This run uses the IHP SG13G2 PDK with a modified .lib file. The gates' delay, capacitance and power values were changed, so the results differ from those of the original IHP SG13G2. The other PDK files (.lef, .gds, wire RC) are unchanged.

==> src/rtl/alu_result_packer.sv <==
// alu_result_packer
//   Serialises one registered ALU result (two bytes wide) into two
//   consecutive writes on a byte-wide TX FIFO write port. It honours FIFO
//   backpressure and raises a sticky flag when a result arrives while it
//   cannot be taken.
//
// Ports
//   CLK            sole clock, rising edge
//   RST            synchronous, active-high reset
//   ALU_OUT        result to serialise (RESULT_WIDTH)
//   ALU_OUT_VALID  single-cycle strobe qualifying ALU_OUT
//   FIFO_FULL      FIFO cannot accept a write this cycle
//   OVR_CLR        clears OVERRUN (a coincident new overrun wins)
//   WR_DATA        byte presented to the FIFO, 0 when not writing
//   WR_INC         FIFO write strobe
//   BUSY           a result is still being sent
//   OVERRUN        sticky: a result was dropped
module alu_result_packer #(
    parameter int  BYTE_WIDTH   = 8,
    parameter bit  MSB_FIRST    = 1'b0,
    localparam int RESULT_WIDTH = 2 * BYTE_WIDTH
) (
    input  logic                    CLK,
    input  logic                    RST,
    input  logic [RESULT_WIDTH-1:0] ALU_OUT,
    input  logic                    ALU_OUT_VALID,
    input  logic                    FIFO_FULL,
    input  logic                    OVR_CLR,
    output logic [BYTE_WIDTH-1:0]   WR_DATA,
    output logic                    WR_INC,
    output logic                    BUSY,
    output logic                    OVERRUN
);

    typedef enum logic [1:0] {
        S_IDLE   = 2'd0,
        S_FIRST  = 2'd1,
        S_SECOND = 2'd2
    } state_t;

    state_t                  state_q, state_d;
    logic [RESULT_WIDTH-1:0] hold_q, hold_d;
    logic                    ovr_q, ovr_d;
    logic                    ovr_set;

    logic [BYTE_WIDTH-1:0]   byte_lo, byte_hi;
    logic [BYTE_WIDTH-1:0]   byte_first, byte_second;
    logic                    sending;
    logic                    wr_inc;

    assign byte_lo     = hold_q[BYTE_WIDTH-1:0];
    assign byte_hi     = hold_q[RESULT_WIDTH-1:BYTE_WIDTH];
    assign byte_first  = MSB_FIRST ? byte_hi : byte_lo;
    assign byte_second = MSB_FIRST ? byte_lo : byte_hi;

    assign sending = (state_q == S_FIRST) || (state_q == S_SECOND);

    // Reset is gated in so that the edge that discards a partially sent
    // result does not also push its second byte into the FIFO.
    assign wr_inc  = sending && !FIFO_FULL && !RST;

    assign WR_INC  = wr_inc;
    assign WR_DATA = !wr_inc              ? '0 :
                     (state_q == S_FIRST) ? byte_first : byte_second;
    assign BUSY    = (state_q != S_IDLE);
    assign OVERRUN = ovr_q;

    always_comb begin
        state_d = state_q;
        hold_d  = hold_q;
        ovr_set = 1'b0;
        case (state_q)
            S_IDLE: begin
                if (ALU_OUT_VALID) begin
                    hold_d  = ALU_OUT;
                    state_d = S_FIRST;
                end
            end
            S_FIRST: begin
                // Second byte still pending: nothing can be accepted here.
                if (ALU_OUT_VALID) ovr_set = 1'b1;
                if (wr_inc)        state_d = S_SECOND;
            end
            S_SECOND: begin
                if (wr_inc) begin
                    if (ALU_OUT_VALID) begin
                        // Last byte leaves this edge, so the register frees up
                        // in time to take a back-to-back result.
                        hold_d  = ALU_OUT;
                        state_d = S_FIRST;
                    end else begin
                        state_d = S_IDLE;
                    end
                end else if (ALU_OUT_VALID) begin
                    ovr_set = 1'b1;
                end
            end
            default: state_d = S_IDLE;
        endcase

        ovr_d = ovr_q;
        if (ovr_set)      ovr_d = 1'b1;
        else if (OVR_CLR) ovr_d = 1'b0;
    end

    always_ff @(posedge CLK) begin
        if (RST) begin
            state_q <= S_IDLE;
            hold_q  <= '0;
            ovr_q   <= 1'b0;
        end else begin
            state_q <= state_d;
            hold_q  <= hold_d;
            ovr_q   <= ovr_d;
        end
    end

endmodule

==> config.mk <==
export PLATFORM = ihp-sg13g2
export DESIGN_NAME = alu_result_packer
export DESIGN_NICKNAME = d
export VERILOG_FILES = /design/src/rtl/alu_result_packer.sv
export SDC_FILE = /design/constraint.sdc
export NUM_CORES = 1
export LEC_CHECK = 0
export BUFFER_PORTS_ARGS = -buffer_cell sg13g2_buf_2
export CORE_MARGIN = 22
export CORE_UTILIZATION = 40
export DETAILED_ROUTE_END_ITERATION = 6
export LIB_FILES = /design/modified/sg13g2_stdcell_typ_1p20V_25C.lib
export PLACE_DENSITY = 0.68
export SLEW_MARGIN = 10
export SYNTH_ARGS = -nofsm -noshare
export SYNTH_HDL_FRONTEND = slang
export SYNTH_SLANG_ARGS = --single-unit
==> constraint.sdc <==
create_clock -name CLK -period 3.8 [get_ports CLK]
set_input_delay 1.14 -clock CLK [delete_from_list [all_inputs] [get_ports CLK]]
set_output_delay 1.14 -clock CLK [all_outputs]
set_load 0.1 [all_outputs]
==> ihp-sg13g2_excerpts/config.mk <==
# From ihp-sg13g2/config.mk (excerpt)
# The design's config.mk overrides what is set with ?=.
export DONT_USE_CELLS += \
sg13g2_lgcp_1 \
sg13g2_sighold \
sg13g2_slgcp_1 \
sg13g2_dfrbp_2
export IO_PLACER_V ?= Metal2
export IO_PLACER_H ?= Metal3
export CORE_MARGIN ?= 17.5
export PLACE_DENSITY ?= 0.65
export MIN_ROUTING_LAYER    ?= Metal2
export MAX_ROUTING_LAYER    ?= Metal5
==> ihp-sg13g2_excerpts/tech.lef <==
# From ihp-sg13g2/lef/sg13g2_tech.lef (excerpt)
LAYER Metal2
  TYPE ROUTING ;
  DIRECTION VERTICAL ;
  PITCH 0.48 ;
  WIDTH 0.20 ;
END Metal2
LAYER Metal3
  TYPE ROUTING ;
  DIRECTION HORIZONTAL ;
  PITCH 0.42 ;
  WIDTH 0.20 ;
END Metal3
LAYER Metal4
  TYPE ROUTING ;
  DIRECTION VERTICAL ;
  PITCH 0.48 ;
  WIDTH 0.20 ;
END Metal4
LAYER Metal5
  TYPE ROUTING ;
  DIRECTION HORIZONTAL ;
  PITCH 0.42 ;
  WIDTH 0.20 ;
END Metal5
# From ihp-sg13g2/lef/sg13g2_stdcell.lef (excerpt)
SITE CoreSite
  CLASS CORE ;
  SIZE 0.48 BY 3.78 ;
END CoreSite
==> ihp-sg13g2_excerpts/setRC.tcl <==
# From ihp-sg13g2/setRC.tcl (excerpt)
# kohm/um and pF/um, for estimates until the routed wires are extracted.
set_layer_rc -layer Metal2 -resistance 2.53519E-03 -capacitance 1.69121E-04
set_layer_rc -layer Metal3 -resistance 1.54329E-03 -capacitance 1.82832E-04
set_layer_rc -layer Metal4 -resistance 6.31424E-04 -capacitance 1.66454E-04
set_layer_rc -layer Metal5 -resistance 6.84051E-04 -capacitance 8.57431E-05
set_wire_rc -signal -resistance 2.07259E-03 -capacitance 1.73072E-04
set_wire_rc -clock -resistance 2.48603E-03 -capacitance 1.44812E-04
==> ihp-sg13g2_excerpts/modified/cells.lib <==
/* modified .lib: these are not the original PDK's values */
/* An excerpt, not the whole library; the values are the modified ones that the flow read. It holds,
   for a selection of cell families, the type with the most instances after synthesis of run 1. It
   also covers part of the worst setup path after synthesis of run 1. Some of that path's arcs have
   their delay table, with only the index points near the path's slews and loads. Of an arc's
   conditions, only those that set its delay on the path are kept. The other tables are samples, cut
   to their first index points. Everything else is left out. */
/* /design/modified/sg13g2_stdcell_typ_1p20V_25C.lib (modified) */
library (sg13g2_stdcell_typ_1p20V_25C) {
  delay_model : table_lookup;
  capacitive_load_unit (1,pf);
  leakage_power_unit : "1pW";
  time_unit : "1ns";
  voltage_unit : "1V";
  nom_voltage : 1.2;
  power_lut_template (POWER_7x7ds1) {
    variable_1 : input_transition_time;
    variable_2 : total_output_net_capacitance;
  }
  lu_table_template (TIMING_DELAY_7x7ds1) {
    variable_1 : input_net_transition;
    variable_2 : total_output_net_capacitance;
  }
  power_lut_template (passive_POWER_7x1ds1) {
    variable_1 : input_transition_time;
  }
  cell (sg13g2_a21oi_1) {
    area : 9.072;
    cell_leakage_power : 130.504;
    pin (Y) {
      direction : "output";
      function : "!((A1*A2)+B1)";
      max_capacitance : 0.3;
      timing () {
        related_pin : "B1";
        timing_sense : negative_unate;
        timing_type : combinational;
        when : "(A1 * !A2)";
        cell_rise (TIMING_DELAY_7x7ds1) {
          index_1 ("0.174, 0.3294");
          index_2 ("0.0648, 0.108");
          values ( \
            "0.517506, 0.782882", \
            "0.594459, 0.860078" \
          );
        }
      }
    }
    pin (A1) {
      direction : "input";
      capacitance : 0.00301392;
    }
    pin (A2) {
      direction : "input";
      capacitance : 0.00304949;
    }
    pin (B1) {
      direction : "input";
      capacitance : 0.00287829;
    }
  }
  cell (sg13g2_and2_1) {
    area : 9.072;
    cell_leakage_power : 148.619;
    pin (X) {
      direction : "output";
      function : "(A*B)";
      max_capacitance : 0.3;
      timing () {
        related_pin : "A";
        timing_sense : positive_unate;
        timing_type : combinational;
        cell_rise (TIMING_DELAY_7x7ds1) {
          index_1 ("0.0186, 0.0966, 0.174");
          index_2 ("0.001, 0.0234");
          values ( \
            "0.078894, 0.160748", \
            "0.1172, 0.200212", \
            "0.142337, 0.226332" \
          );
        }
      }
    }
    pin (A) {
      direction : "input";
      capacitance : 0.00284767;
    }
    pin (B) {
      direction : "input";
      capacitance : 0.00284045;
    }
  }
  cell (sg13g2_buf_1) {
    area : 7.2576;
    cell_leakage_power : 219.531;
    pin (X) {
      direction : "output";
      function : "A";
      max_capacitance : 0.3;
    }
    pin (A) {
      direction : "input";
      capacitance : 0.0026708;
    }
  }
  cell (sg13g2_buf_4) {
    area : 14.5152;
    pin (X) {
      direction : "output";
      function : "A";
      max_capacitance : 1.2;
      timing () {
        related_pin : "A";
        timing_sense : positive_unate;
        timing_type : combinational;
        cell_fall (TIMING_DELAY_7x7ds1) {
          index_1 ("0.0186, 0.0966");
          index_2 ("0.001, 0.0936");
          values ( \
            "0.0624446, 0.126646", \
            "0.0998451, 0.165055" \
          );
        }
      }
    }
    pin (A) {
      direction : "input";
      capacitance : 0.00436854;
    }
  }
  cell (sg13g2_dfrbpq_1) {
    area : 48.9888;
    cell_leakage_power : 786.195;
    pin (Q) {
      direction : "output";
      function : "IQ";
      max_capacitance : 0.3;
      timing () {
        related_pin : "CLK";
        timing_sense : non_unate;
        timing_type : rising_edge;
        cell_rise (TIMING_DELAY_7x7ds1) {
          index_1 ("0.0186, 0.0966");
          index_2 ("0.001, 0.0234, 0.039");
          values ( \
            "0.153186, 0.217125, 0.259575", \
            "0.190005, 0.254508, 0.297071" \
          );
        }
      }
    }
    pin (CLK) {
      direction : "input";
      capacitance : 0.0034344;
      internal_power () {
        rise_power (passive_POWER_7x1ds1) {
          index_1 ("0.0186, 0.0966");
          values ( \
            "0.0129248, 0.0124728" \
          );
        }
      }
    }
    pin (D) {
      direction : "input";
      capacitance : 0.00176033;
    }
    pin (RESET_B) {
      direction : "input";
      capacitance : 0.00630746;
    }
    ff (IQ,IQN) {
      clear : "RESET_B'";
      clocked_on : "CLK";
      next_state : "D";
    }
  }
  cell (sg13g2_inv_1) {
    area : 5.4432;
    cell_leakage_power : 130.417;
    pin (Y) {
      direction : "output";
      function : "!(A)";
      max_capacitance : 0.3;
      timing () {
        related_pin : "A";
        timing_sense : negative_unate;
        timing_type : combinational;
        cell_rise (TIMING_DELAY_7x7ds1) {
          index_1 ("0.0186, 0.0966");
          index_2 ("0.001, 0.0234, 0.039");
          values ( \
            "0.0213873, 0.0882928, 0.133262", \
            "0.0414267, 0.132474, 0.179236" \
          );
        }
      }
    }
    pin (A) {
      direction : "input";
      capacitance : 0.00321154;
    }
  }
  cell (sg13g2_mux2_1) {
    area : 18.144;
    cell_leakage_power : 256.193;
    pin (X) {
      direction : "output";
      function : "(!S*A0)+(S*A1)";
      max_capacitance : 0.3;
      timing () {
        related_pin : "A0";
        timing_sense : positive_unate;
        timing_type : combinational;
        cell_rise (TIMING_DELAY_7x7ds1) {
          index_1 ("0.0186, 0.0966");
          index_2 ("0.001, 0.0234, 0.039");
          values ( \
            "0.122865, 0.232691, 0.301725", \
            "0.178094, 0.288438, 0.357622" \
          );
        }
      }
      internal_power () {
        related_pin : "S";
        rise_power (POWER_7x7ds1) {
          index_1 ("0.0186, 0.0966, 0.174");
          index_2 ("0.001, 0.0234, 0.039");
          values ( \
            "0.00644451, 0.00671473, 0.00673426", \
            "0.00637966, 0.00663618, 0.00667764", \
            "0.0063575, 0.00656376, 0.00660749" \
          );
        }
      }
    }
    pin (A0) {
      direction : "input";
      capacitance : 0.00289177;
    }
    pin (A1) {
      direction : "input";
      capacitance : 0.00299999;
    }
    pin (S) {
      direction : "input";
      capacitance : 0.00525232;
    }
  }
  cell (sg13g2_nand2_1) {
    area : 7.2576;
    cell_leakage_power : 103.182;
    pin (Y) {
      direction : "output";
      function : "!(A*B)";
      max_capacitance : 0.3;
      timing () {
        related_pin : "A";
        timing_sense : negative_unate;
        timing_type : combinational;
        cell_rise (TIMING_DELAY_7x7ds1) {
          index_1 ("0.0186, 0.0966");
          index_2 ("0.001, 0.0234");
          values ( \
            "0.0349857, 0.133765", \
            "0.0673066, 0.19945" \
          );
        }
      }
    }
    pin (A) {
      direction : "input";
      capacitance : 0.00308795;
    }
    pin (B) {
      direction : "input";
      capacitance : 0.00318659;
    }
  }
  cell (sg13g2_nor2_1) {
    area : 7.2576;
    pin (Y) {
      direction : "output";
      function : "!(A+B)";
      max_capacitance : 0.3;
      timing () {
        related_pin : "A";
        timing_sense : negative_unate;
        timing_type : combinational;
        cell_rise (TIMING_DELAY_7x7ds1) {
          index_1 ("0.0186, 0.0966, 0.174");
          index_2 ("0.001, 0.0234");
          values ( \
            "0.0641803, 0.264563", \
            "0.100384, 0.312181", \
            "0.120056, 0.35373" \
          );
        }
      }
    }
    pin (A) {
      direction : "input";
      capacitance : 0.00413532;
    }
    pin (B) {
      direction : "input";
      capacitance : 0.00396992;
    }
  }
  cell (sg13g2_nor2b_1) {
    area : 9.072;
    cell_leakage_power : 205.808;
    pin (Y) {
      direction : "output";
      function : "!(A+!B_N)";
      max_capacitance : 0.3;
      internal_power () {
        related_pin : "B_N";
        rise_power (POWER_7x7ds1) {
          index_1 ("0.0186, 0.0966");
          index_2 ("0.001, 0.0234, 0.039");
          values ( \
            "0.00515169, 0.00534918, 0.00533507", \
            "0.00503406, 0.00528684, 0.00539745" \
          );
        }
      }
    }
    pin (A) {
      direction : "input";
      capacitance : 0.00397593;
    }
    pin (B_N) {
      direction : "input";
      capacitance : 0.00308166;
    }
  }
  cell (sg13g2_o21ai_1) {
    area : 9.072;
    cell_leakage_power : 229.218;
    pin (Y) {
      direction : "output";
      function : "!((A1+A2)*B1)";
      max_capacitance : 0.3;
      timing () {
        related_pin : "B1";
        timing_sense : negative_unate;
        timing_type : combinational;
        when : "(!A1 * A2)";
        cell_fall (TIMING_DELAY_7x7ds1) {
          index_1 ("0.0186, 0.0966");
          index_2 ("0.0234, 0.039, 0.0648");
          values ( \
            "0.188132, 0.284527, 0.443785", \
            "0.247358, 0.345204, 0.504672" \
          );
        }
      }
    }
    pin (A1) {
      direction : "input";
      capacitance : 0.00387728;
    }
    pin (A2) {
      direction : "input";
      capacitance : 0.00384169;
    }
    pin (B1) {
      direction : "input";
      capacitance : 0.00369107;
    }
  }
  cell (sg13g2_or2_2) {
    area : 10.8864;
    cell_leakage_power : 230.323;
    pin (X) {
      direction : "output";
      function : "(A+B)";
      max_capacitance : 0.6;
      timing () {
        related_pin : "A";
        timing_sense : positive_unate;
        timing_type : combinational;
        cell_rise (TIMING_DELAY_7x7ds1) {
          index_1 ("0.0186, 0.0966");
          index_2 ("0.001, 0.0468");
          values ( \
            "0.0785613, 0.163061", \
            "0.127584, 0.21299" \
          );
        }
      }
    }
    pin (A) {
      direction : "input";
      capacitance : 0.0028245;
    }
    pin (B) {
      direction : "input";
      capacitance : 0.00262617;
    }
  }
  cell (sg13g2_tiehi) {
    area : 7.2576;
    cell_leakage_power : 81.2925;
    pin (L_HI) {
      direction : "output";
      function : "1";
    }
  }
}
Results with the modified .lib:
Word-level counts from Yosys, hierarchy flattened

Cells that the tools add are included.

Input bits: 21
Flip-flop bits (word level): 19
Output and inout port bits: 11
Logic and storage cells: 34

Equal/unequal tests: 5
Reduce and logical (&&, ||, !) cells: 11
Multiplexer cells: 15

Operators by type and width:

| kind                                                | number |
|---|---|
| two-way mux 16 bit                                  | 2 |
| case mux 16 bit (2 select lines)                    | 1 |
| two-way mux 8 bit                                   | 2 |
| two-way mux 2 bit                                   | 3 |
| inequality test 2 bit, second input constant        | 3 |
| case mux 2 bit (3 select lines)                     | 1 |
| nonzero test 2 bit                                  | 3 |
| two-way mux 1 bit                                   | 5 |
| AND reduction 3 bit                                 | 1 |
| equality test 2 x 1 -> 1 bit, second input constant | 1 |
| equality test 2 bit, second input constant          | 1 |
| logical AND 1 bit                                   | 2 |
| zero test 1 bit                                     | 2 |
| zero test 2 bit                                     | 1 |
| case mux 1 bit (2 select lines)                     | 1 |
| AND reduction 2 bit                                 | 1 |
| logical OR 1 bit                                    | 1 |

Longest topological paths before layout

Gate-level depths: netlist of run 1.

Depth in word-level cells: 7
Gate-level depth with buffers: 6
Gate-level depth less buffers: 3

Worst setup path after synthesis of run 1

No wires, ideal clock.

Path kind: input to output
From: input port RST
To: output port WR_DATA[0]
Path slack: 0.308 ns
Data required time: 2.660 ns
Path buffers: 1
Data arrival time: 2.352 ns
Stages on the path: 4
Path through: buf_4 > nor2_1 > o21ai_1 > a21oi_1

Word-level cells in the longest chain between the ends: 3

Ends and longest elaborated chain:

| element           | line | text |
|---|---|---|
| from (decl)       | 24   | `input logic RST,` |
| zero test 1 bit   | 60   | `assign wr_inc = sending && !FIFO_FULL && !RST;` |
| logical AND 1 bit | 60   |  |
| two-way mux 8 bit | 63   | `assign WR_DATA = !wr_inc ? '0 :` |
| to (decl)         | 29   | `output logic [BYTE_WIDTH-1:0] WR_DATA,` |

Every way passes these cells.

Final worst setup path of run 1

From: input port RST
To: output port WR_DATA[4]

The elaborated chain is that of the path after synthesis.

Use of the excerpt's cells after synthesis of run 1

Instances and area:

| cell type       | number | area of all instances (um^2) |
|---|---|---|
| nor2b_1         | 35     | 317.5 |
| dfrbpq_1        | 19     | 930.8 |
| mux2_1          | 16     | 290.3 |
| nand2_1         | 16     | 116.1 |
| a21oi_1         | 9      | 81.6 |
| buf_1           | 4      | 29.0 |
| o21ai_1         | 3      | 27.2 |
| buf_4           | 2      | 29.0 |
| nor2_1          | 2      | 14.5 |
| inv_1           | 2      | 10.9 |
| or2_2           | 1      | 10.9 |
| and2_1          | 1      | 9.1 |
| tiehi           | 1      | 7.3 |
| other types (6) | 7      | 90.7 |
| total           | 118    | 1965.0 |

Cell delays on the worst setup path before layout of run 1

No wires, ideal clock.

Path kind: input to output
Arrival at the input port: 1.1400 ns

Arcs:

| cell type | pins    | transitions  | input slew (ns) | load capacitance (pF) | cell delay (ns) | output arrival (ns) |
|---|---|---|---|---|---|---|
| buf_4     | A to X  | fall to fall | 0.0000          | 0.0352                | 0.0772          | 1.2172 |
| nor2_1    | A to Y  | fall to rise | 0.0408          | 0.0038                | 0.0999          | 1.3170 |
| o21ai_1   | B1 to Y | rise to fall | 0.0795          | 0.0256                | 0.2482          | 1.5653 |
| a21oi_1   | B1 to Y | fall to rise | 0.2798          | 0.1000                | 0.7863          | 2.3516 |

Data arrival time: 2.3516 ns
Data required time: 2.6600 ns
Path slack: 0.3084 ns

Results with the modified .lib:
==> metrics, run 1 <==
flops & latches, synth 19; Die Ht approximately 110 um; CTS tree done; Antenna Violating Nets Remaining 0; post-CTS sizing 0; std cell rows 18; Starting Density 0.415; Total Wirelength roughly 3.9 mm; Avg Inst Size Synth roughly 17 sq um; # setup viols final 0; Post-CTS Hold Buffers 0; sequential cell area fraction in the yosys report 0.474; n_diodes 0; Max clock buf depth 2; largest net degree at the start of global routing 9; Syn-to-layout area delta 24.5%; Max-cap violations 0; PD cells ~210 nW/um^2; RSZ-0062 raised after global routing false; simple-gate share of the synthesized area 0.260; worst hold path class register to register; clock-pin slew on the worst setup and hold paths 0.04 ns; Synth Warn # 1; die area 13,000 sq um; CP required roughly 2.7 ns; Clock H-tree levels 2; XOR/XNOR Fraction of Synth Area 0; Sw Share 0.179; Fmax between 300 and 400 MHz; PortBufs 31; CORE AREA between 4000 and 5000 sq um; status finished, final reports clean; Inserted Clock Buffers 5; Vias ~900; Metal3 wire len around 1.7 mm; Compound-Gate Fraction of Synth Area 0.0674; first-pass GRT wire length ~5.8 mm; P_sw 90.9 uW; # Post-CTS Setup Buffers 0; fin util 0.516; mapped cell area 1960 sq um; fin. max-slew vios 0; Via density slightly below 5; Worst-Margin Slew ~0.30 ns; layout cell share with drive strength beyond 1 0.216; internal power approximately 420 uW; Overflow after GRT 0; drt wl/cell around 22 um; CP endpoint kind output pin; leakage power roughly 220 nW; root buf cell buf_4; worst-path maximum fanout 7; die width about 110 um; Total GRT Usage 0.0432; Final Hold Viols 0; Setup TNS 0 ns; top cell type by total area after synthesis dfrbpq_1; max-fanout violation count 0; Metal4 routed WL roughly 45 um; top cell type's share of synthesized area 0.474; tap cells 0; register share of total power 0.670; Rel. slew slack 0.879; detailed-router iteration count before antenna repair 4; post-synthesis mux area share 0.148; GPL Wtd Cong 0.497; IO Pins 32; Overall Power 509 uW; initial antenna violation count 0; Metal2 wire length 2.13 mm; largest cells by area after synthesis dfrbpq_1 (47%), nor2b_1 (16%), mux2_1 (15%); Final period util 0.849; Max VDD drop about 2.2 mV; distinct cell type count after synthesis 19; Synth Instances about 120; clock latency on the worst-skew pair roughly 0.19 ns; clock skew roughly 0.0028 ns; DRC 0; clock power share 0.205; Comb power frac 0.126; Worst Path Arrival ~2.1 ns; kind of critical path primary input to output pin; Layout Nets slightly below 200; fin crit period between 3 and 4 ns; clock sinks 19; Final HPWL DP between 3 and 4 mm; largest family of logic cells by synthesized area simple AND/OR/NAND/NOR gates; vias in the first global route approximately 900; CP Launch Type primary input; drt first-iter violations 40
==> kinds of logic (layout without fill, tap and decap cells) <==
family | after synthesis | in the layout
AOI/OAI and AO/OA | 14 | 14
buffers and inverters | 9 | 49
and+or+nand+nor | 59 | 59
muxes | 16 | 16
other | 1 | 19
DFF | 19 | 19
==> synth_stat cells <==
cell type,n
nand2_1,16
dfrbpq_1,19
nor2b_1,35
nand2b_1,2
a21oi_1,9
tiehi,1
mux2_1,16
inv_1,2
buf_4,2
buf_8,1
or2_2,1
buf_1,4
nor2_1,2
and2_1,1
nor2b_2,1
a22oi_1,1
nand3b_1,1
o21ai_1,3
a21o_1,1
==> power by group through the flow <==
stage	Clock [mW]	Combinational (mW)	Sequential, mW
2_1_floorplan	0	0.0484	0.344
3_3_place_gp	0	0.0628	0.344
3_5_place_dp	0	0.0636	0.345
4_1_cts	0.108	0.0639	0.341
5_1_grt	0.115	0.0690	0.341
6_report	0.104	0.0638	0.341
==> stage by stage <==
step                hold slack [ns]  area, sq um  std cells  setup slack, ns
global route                  0.380         2450        176            0.520
finish                        0.340         2450        176            0.573
global placement              0.326         2370        170            0.650
detailed placement            0.334         2370        170            0.579
floorplan                     0.465         2100        136            0.308
CTS                           0.357         2450        176            0.575
==> critical path, stage by stage <==
cell	delay, ns
buf_2	0.10
nor2_1	0.12
o21ai_1	0.20
buf_1	0.18
a21oi_1	0.10
buf_2	0.24
==> final cells by class <==
class	instances	area, sq um
Tie cell	19	138
Clock inverter	1	5.44
Clock buffer	5	72.6
Inverter	2	10.9
Multi-Input combinational cell	89	934
Sequential cell	19	931
Timing Repair Buffer	41	354
Fill cell	286	2290
==> layout by cell type, fill, tap and decap left out, drive strengths merged <==
| cell | Yosys | routed |
|---|---|---|
| a21o | 1 | 1 |
| a21oi | 9 | 9 |
| a22oi | 1 | 1 |
| and2 | 1 | 1 |
| buf | 7 | 46 |
| dfrbpq | 19 | 19 |
| inv | 2 | 3 |
| mux2 | 16 | 16 |
| nand2 | 16 | 16 |
| nand2b | 2 | 2 |
| nand3b | 1 | 1 |
| nor2 | 2 | 2 |
| nor2b | 36 | 36 |
| o21ai | 3 | 3 |
| or2 | 1 | 1 |
| tiehi | 1 | 19 |
==> registers in the layout (all words and copies together), names as in the netlist <==
signal   cells
hold_q      16
state_q      2
OVERRUN      1
==> metal layers <==
metal | GRT usage | share of wire
Metal5 | 0 | 0
Metal3 | 0.0645 | 0.43
Metal2 | 0.115 | 0.55
Metal4 | 0 | 0.012
==> worst paths after layout <==
kind | from | to | slack (ns) | cells past startpoint
max | RST | WR_DATA[4] | 0.57 | 6
min reg2reg | OVERRUN | OVERRUN | 0.34 | 2
min | OVERRUN | OVERRUN | 0.34 | 2
max reg2reg | state_q[0] | hold_q[5] | 2.49 | 4
(Power assumes the default switching activity.)
==> run 2, diff against run 1 <==
Settings changed: PLACE_DENSITY 0.68 to 0.71.
Clock period 3.8 ns to 2.6 ns, I/O delays scaled along.
Results with the modified .lib:
==> run 2 against run 1 <==
Sequential share of layout area is 4.0 points lower. Largest power group unchanged. Clock skew is 0.00058 ns higher. Sequential power is 46% higher. Highest routed layer unchanged. Critical path type unchanged. Worst setup slack worse by 0.42 ns. Combinational power is 54% higher.
==> metrics, run 2 (synthesis gave the netlist of run 1 again) <==
critical path, cell by cell buf_2 > nor2_1 > o21ai_1 > buf_1 > a21oi_1 > buf_16; Die Ht around 110 um; # Post-CTS Setup Buffers 0; fin crit period 2.45 ns; worst hold path class register to register; n_diodes 0; Final Hold Viols 0; Layout Cells excl Fill 176; CP endpoint kind output pin; CP Launch Type primary input; root buf cell buf_4; Vias just under 900; drt wl/cell ~21 um; Overflow after GRT 0; die area 13,000 sq um; CP required between 1.5 and 2 ns; Via density 5.05; clock-pin slew on the worst setup and hold paths about 0.04 ns; Max VDD drop ~1.3 mV; status finished, final reports clean; Post-CTS Hold Buffers 0; Layout Nets 198; clock skew 0.00339 ns; commonest non-fill, non-tap cell in the layout nor2b_1; Total GRT Usage 0.0443; die width between 100 and 150 um; fin. max-slew vios 0; PortBufs 31; Placed Cells 170; Starting Density 0.415; Inserted Clock Buffers 5; PD cells ~270 nW/um^2; Clock H-tree levels 2; detailed-router iteration count before antenna repair 4; kind of critical path primary input to output pin; max-fanout violation count 0; drt first-iter violations between 40 and 50; Max stage delay on crit path 0.24 ns; vias in the first global route about 980; initial antenna violation count 0; worst-path maximum fanout 8; layout cell share with drive strength beyond 1 0.216; Overall Power roughly 750 uW; IO Pins 32; Max-cap violations 0; Total Wirelength around 3.8 mm; Fmax 409 MHz; first-pass GRT wire length just under 6 mm; clock sinks 19; Final period util 0.941; Setup TNS 0 ns; leakage power ~220 nW; Final HPWL DP 3.01 mm; Max clock buf depth 2; Rel. slew slack 0.906; # setup viols final 0; largest net degree at the start of global routing 9; Worst Path Arrival about 1.7 ns; CORE AREA roughly 4700 sq um; CTS tree done; std cell rows 18; clock latency on the worst-skew pair ~0.20 ns; DRC 0; max FFs per register 16; most frequent cells in the layout nor2b_1 (35), buf_2 (23), dfrbpq_1 (19), tiehi (19); tap cells 0; Syn-to-layout area delta 39.2%; Top reg by flops hold_q; RSZ-0062 raised after global routing false; GPL Wtd Cong 0.507; Critical Path Slowest Stage Cell a21oi_1; Worst-Margin Slew 0.235 ns; post-CTS sizing 0; Antenna Violating Nets Remaining 0
==> run 2: metrics by stage <==
stage           util  hold WS, ns  setup WS (ns)  cell area, sq um
2_1_floorplan      -        0.465         -0.172              2100
3_3_place_gp   0.561        0.321          0.178              2660
3_5_place_dp   0.561        0.335          0.159              2660
4_1_cts        0.578        0.348          0.157              2740
5_1_grt        0.578        0.377         0.0979              2740
6_report       0.578        0.339          0.153              2740
==> run 2: power by group <==
| part | total [mW] | internal, mW | switching [mW] |
|---|---|---|---|
| logic | 0.0982 | 0.0480 | 0.0501 |
| registers | 0.498 | 0.490 | 0.00790 |
| clock network | 0.151 | 0.0767 | 0.0745 |
==> run 2: layout make-up <==
class	count	area [sq um]
Fill cell	269	2000
Multi-Input combinational cell	89	934
Sequential cell	19	931
Timing Repair Buffer	41	644
Tie cell	19	138
Clock buffer	5	72.6
Inverter	2	10.9
Clock inverter	1	5.44
==> run 2: worst max-delay path, delay by kind of cell <==
family	cells	cell delay [ns]
compound gates	2	0.36
buf+inv	3	0.41
simple gates	1	0.11
==> run 2: layer usage <==
layer	part of all wire	wire, um	global-route usage	vias to the layer above
Metal1	-	-	-	499
Metal2	0.52	1960	0.110	381
Metal3	0.47	1760	0.0721	8
Metal4	0.0088	33	0	0
Metal5	0	0	0	-
==> run 2: path summary, 6_finish.rpt <==
| check | start | to | slack [ns] | cells after the start |
|---|---|---|---|---|
| worst max-delay path | RST | WR_DATA[1] | 0.15 | 6 |
| worst min-delay path | OVERRUN | OVERRUN | 0.34 | 2 |
| worst max register to register | state_q[0] | hold_q[4] | 1.36 | 4 |
| worst min register to register | OVERRUN | OVERRUN | 0.34 | 2 |
==> run 3, diff against run 2 <==
Settings changed: CORE_UTILIZATION 40 to 47, PLACE_DENSITY 0.71 to 0.81.
Results with the modified .lib:
==> run 3 against run 2 <==
Design area fell by 0.73%. Critical path depth did not move. Total power fell by 4.6%. Worst setup slack got worse by 0.043 ns. Worst hold slack improved by 0.0022 ns. First-iteration DRC count rose by 52%. Global-route usage rose by 0.66 points. Sequential power barely moved. Maximum frequency fell by 1.7%. Sequential share of layout area rose by 0.25 points. Clock power fell by 21%. Critical endpoint is now WR_DATA[7]. Largest cell class unchanged. Largest power group unchanged. Highest routed layer unchanged.
==> metrics, run 3 (synthesis gave the netlist of run 1 again) <==
CP required 1.82 ns; Syn-to-layout area delta 38.2%; Top reg by flops hold_q; die width around 110 um; final worst slack around 0.11 ns; Total GRT Usage 0.0509; Max stage delay on crit path about 0.24 ns; Fmax between 400 and 500 MHz; # setup viols final 0; die area 11,800 sq um; Max-cap violations 0; drt wl/cell between 20 and 25 um; CP Launch Type primary input; clock latency on the worst-skew pair between 0.2 and 0.25 ns; worst hold path class register to register; Metal2 wire length between 2 and 2.5 mm; CTS tree done; largest net degree at the start of global routing 9; initial antenna violation count 0; Clock H-tree levels 2; drt first-iter violations between 70 and 80; clock-pin slew on the worst setup and hold paths 0.06 ns; clock sinks 19; Post-CTS Hold Buffers 0; critical path, cell by cell buf_2 > nor2_1 > o21ai_1 > buf_1 > a21oi_1 > buf_16; dpl ws 0.115 ns; most frequent cells in the layout nor2b_1 (35), buf_2 (28), dfrbpq_1 (19), tiehi (19); Antenna Violating Nets Remaining 0; n_diodes 0; Metal3 wire len 1.70 mm; fin crit period about 2.5 ns; Layout Cells excl Fill between 150 and 200; Worst-Margin Slew around 0.24 ns; Max clock buf depth 2; vias in the first global route 992; Sequential Area 931 sq um; DRC 0; max FFs per register 16; Worst Path Arrival between 1.5 and 2 ns; Overflow after GRT 0; PortBufs 31; delay-heaviest family, CP buffers and inverters; root buf cell buf_2; Placed Cells around 170; status finished, final reports clean; fin. max-slew vios 0; Final HPWL DP between 3 and 4 mm; Max VDD drop about 1.3 mV; CP endpoint kind output pin; Vias 920; Total Wirelength 4.11 mm; CORE AREA 3890 sq um; Final period util 0.958; leakage power 143 nW; Setup TNS 0 ns; Die Ht 109 um; Starting Density 0.505; Via density approximately 5.2; worst-path maximum fanout 7; commonest non-fill, non-tap cell in the layout nor2b_1; layout cell share with drive strength beyond 1 0.215; fill count 198; # Post-CTS Setup Buffers 0; detailed-router iteration count before antenna repair 4; PD cells 263 nW/um^2; tap cells 0; first-pass GRT wire length approximately 6.6 mm; fin util 0.698; Rel. slew slack 0.905; kind of critical path primary input to output pin; RSZ-0062 raised after global routing false; area of the multi-input gates between 900 and 1000 sq um; Metal4 routed WL around 130 um; IO Pins 32; GPL Wtd Cong between 0.5 and 0.6; Inserted Clock Buffers 5; Final Hold Viols 0; hold slack between 0.3 and 0.4 ns; Layout Nets 199; clock skew 0.00933 ns; std cell rows 16; max-fanout violation count 0; post-CTS sizing 0; WP buf/inv 3; Critical Path Slowest Stage Cell a21oi_1
==> run 3: cell count changes in the layout (fill, tap and decap cells not counted) <==
cell / previous run / this run
buf_1: 10 / 11
buf_2: 23 / 28
buf_4: 5 / 0
==> run 3: cell type report <==
cell class              instances  share of cell area
multi-input cells              89               0.344
clock inverters                 1             0.00200
repair buffers                 42               0.240
clock buffers                   5              0.0167
inverters                       2             0.00401
flip-flops and latches         19               0.343
tie cells                      19              0.0508
==> run 3: path summary, 6_finish.rpt <==
path / endpoint / startpoint / slack [ns] / cells past startpoint
max: WR_DATA[7] / FIFO_FULL / 0.11 / 6
min: OVERRUN / OVERRUN / 0.34 / 2
max reg2reg: hold_q[4] / state_q[0] / 1.20 / 4
min reg2reg: OVERRUN / OVERRUN / 0.34 / 2
==> run 3: per-layer routing <==
layer	track usage	vias to the layer above	share of wire
Metal1	-	495	-
Metal2	0.134	394	0.56
Metal3	0.0752	31	0.41
Metal5	0	-	0
Metal4	0.00240	0	0.032
==> run 3: worst register-to-register path: stages, from the launching register on <==
cell      delay [ns]
dfrbpq_1        0.23
nor2b_1         0.18
and2_1          0.26
buf_1           0.26
mux2_1          0.35
==> run 3: power breakdown <==
| part | switching [mW] | internal (mW) |
|---|---|---|
| Clock | 0.0763 | 0.0422 |
| Sequential | 0.00824 | 0.486 |
| Combinational | 0.0515 | 0.0481 |
| Total | 0.136 | 0.577 |
==> run 3: stage by stage <==
step                      power, mW  instance area [sq um]
after detailed placement      0.603                   2670
final                         0.713                   2720
after global placement        0.599                   2670
after global routing          0.735                   2720
after CTS                     0.714                   2720
after floorplan               0.574                   2100
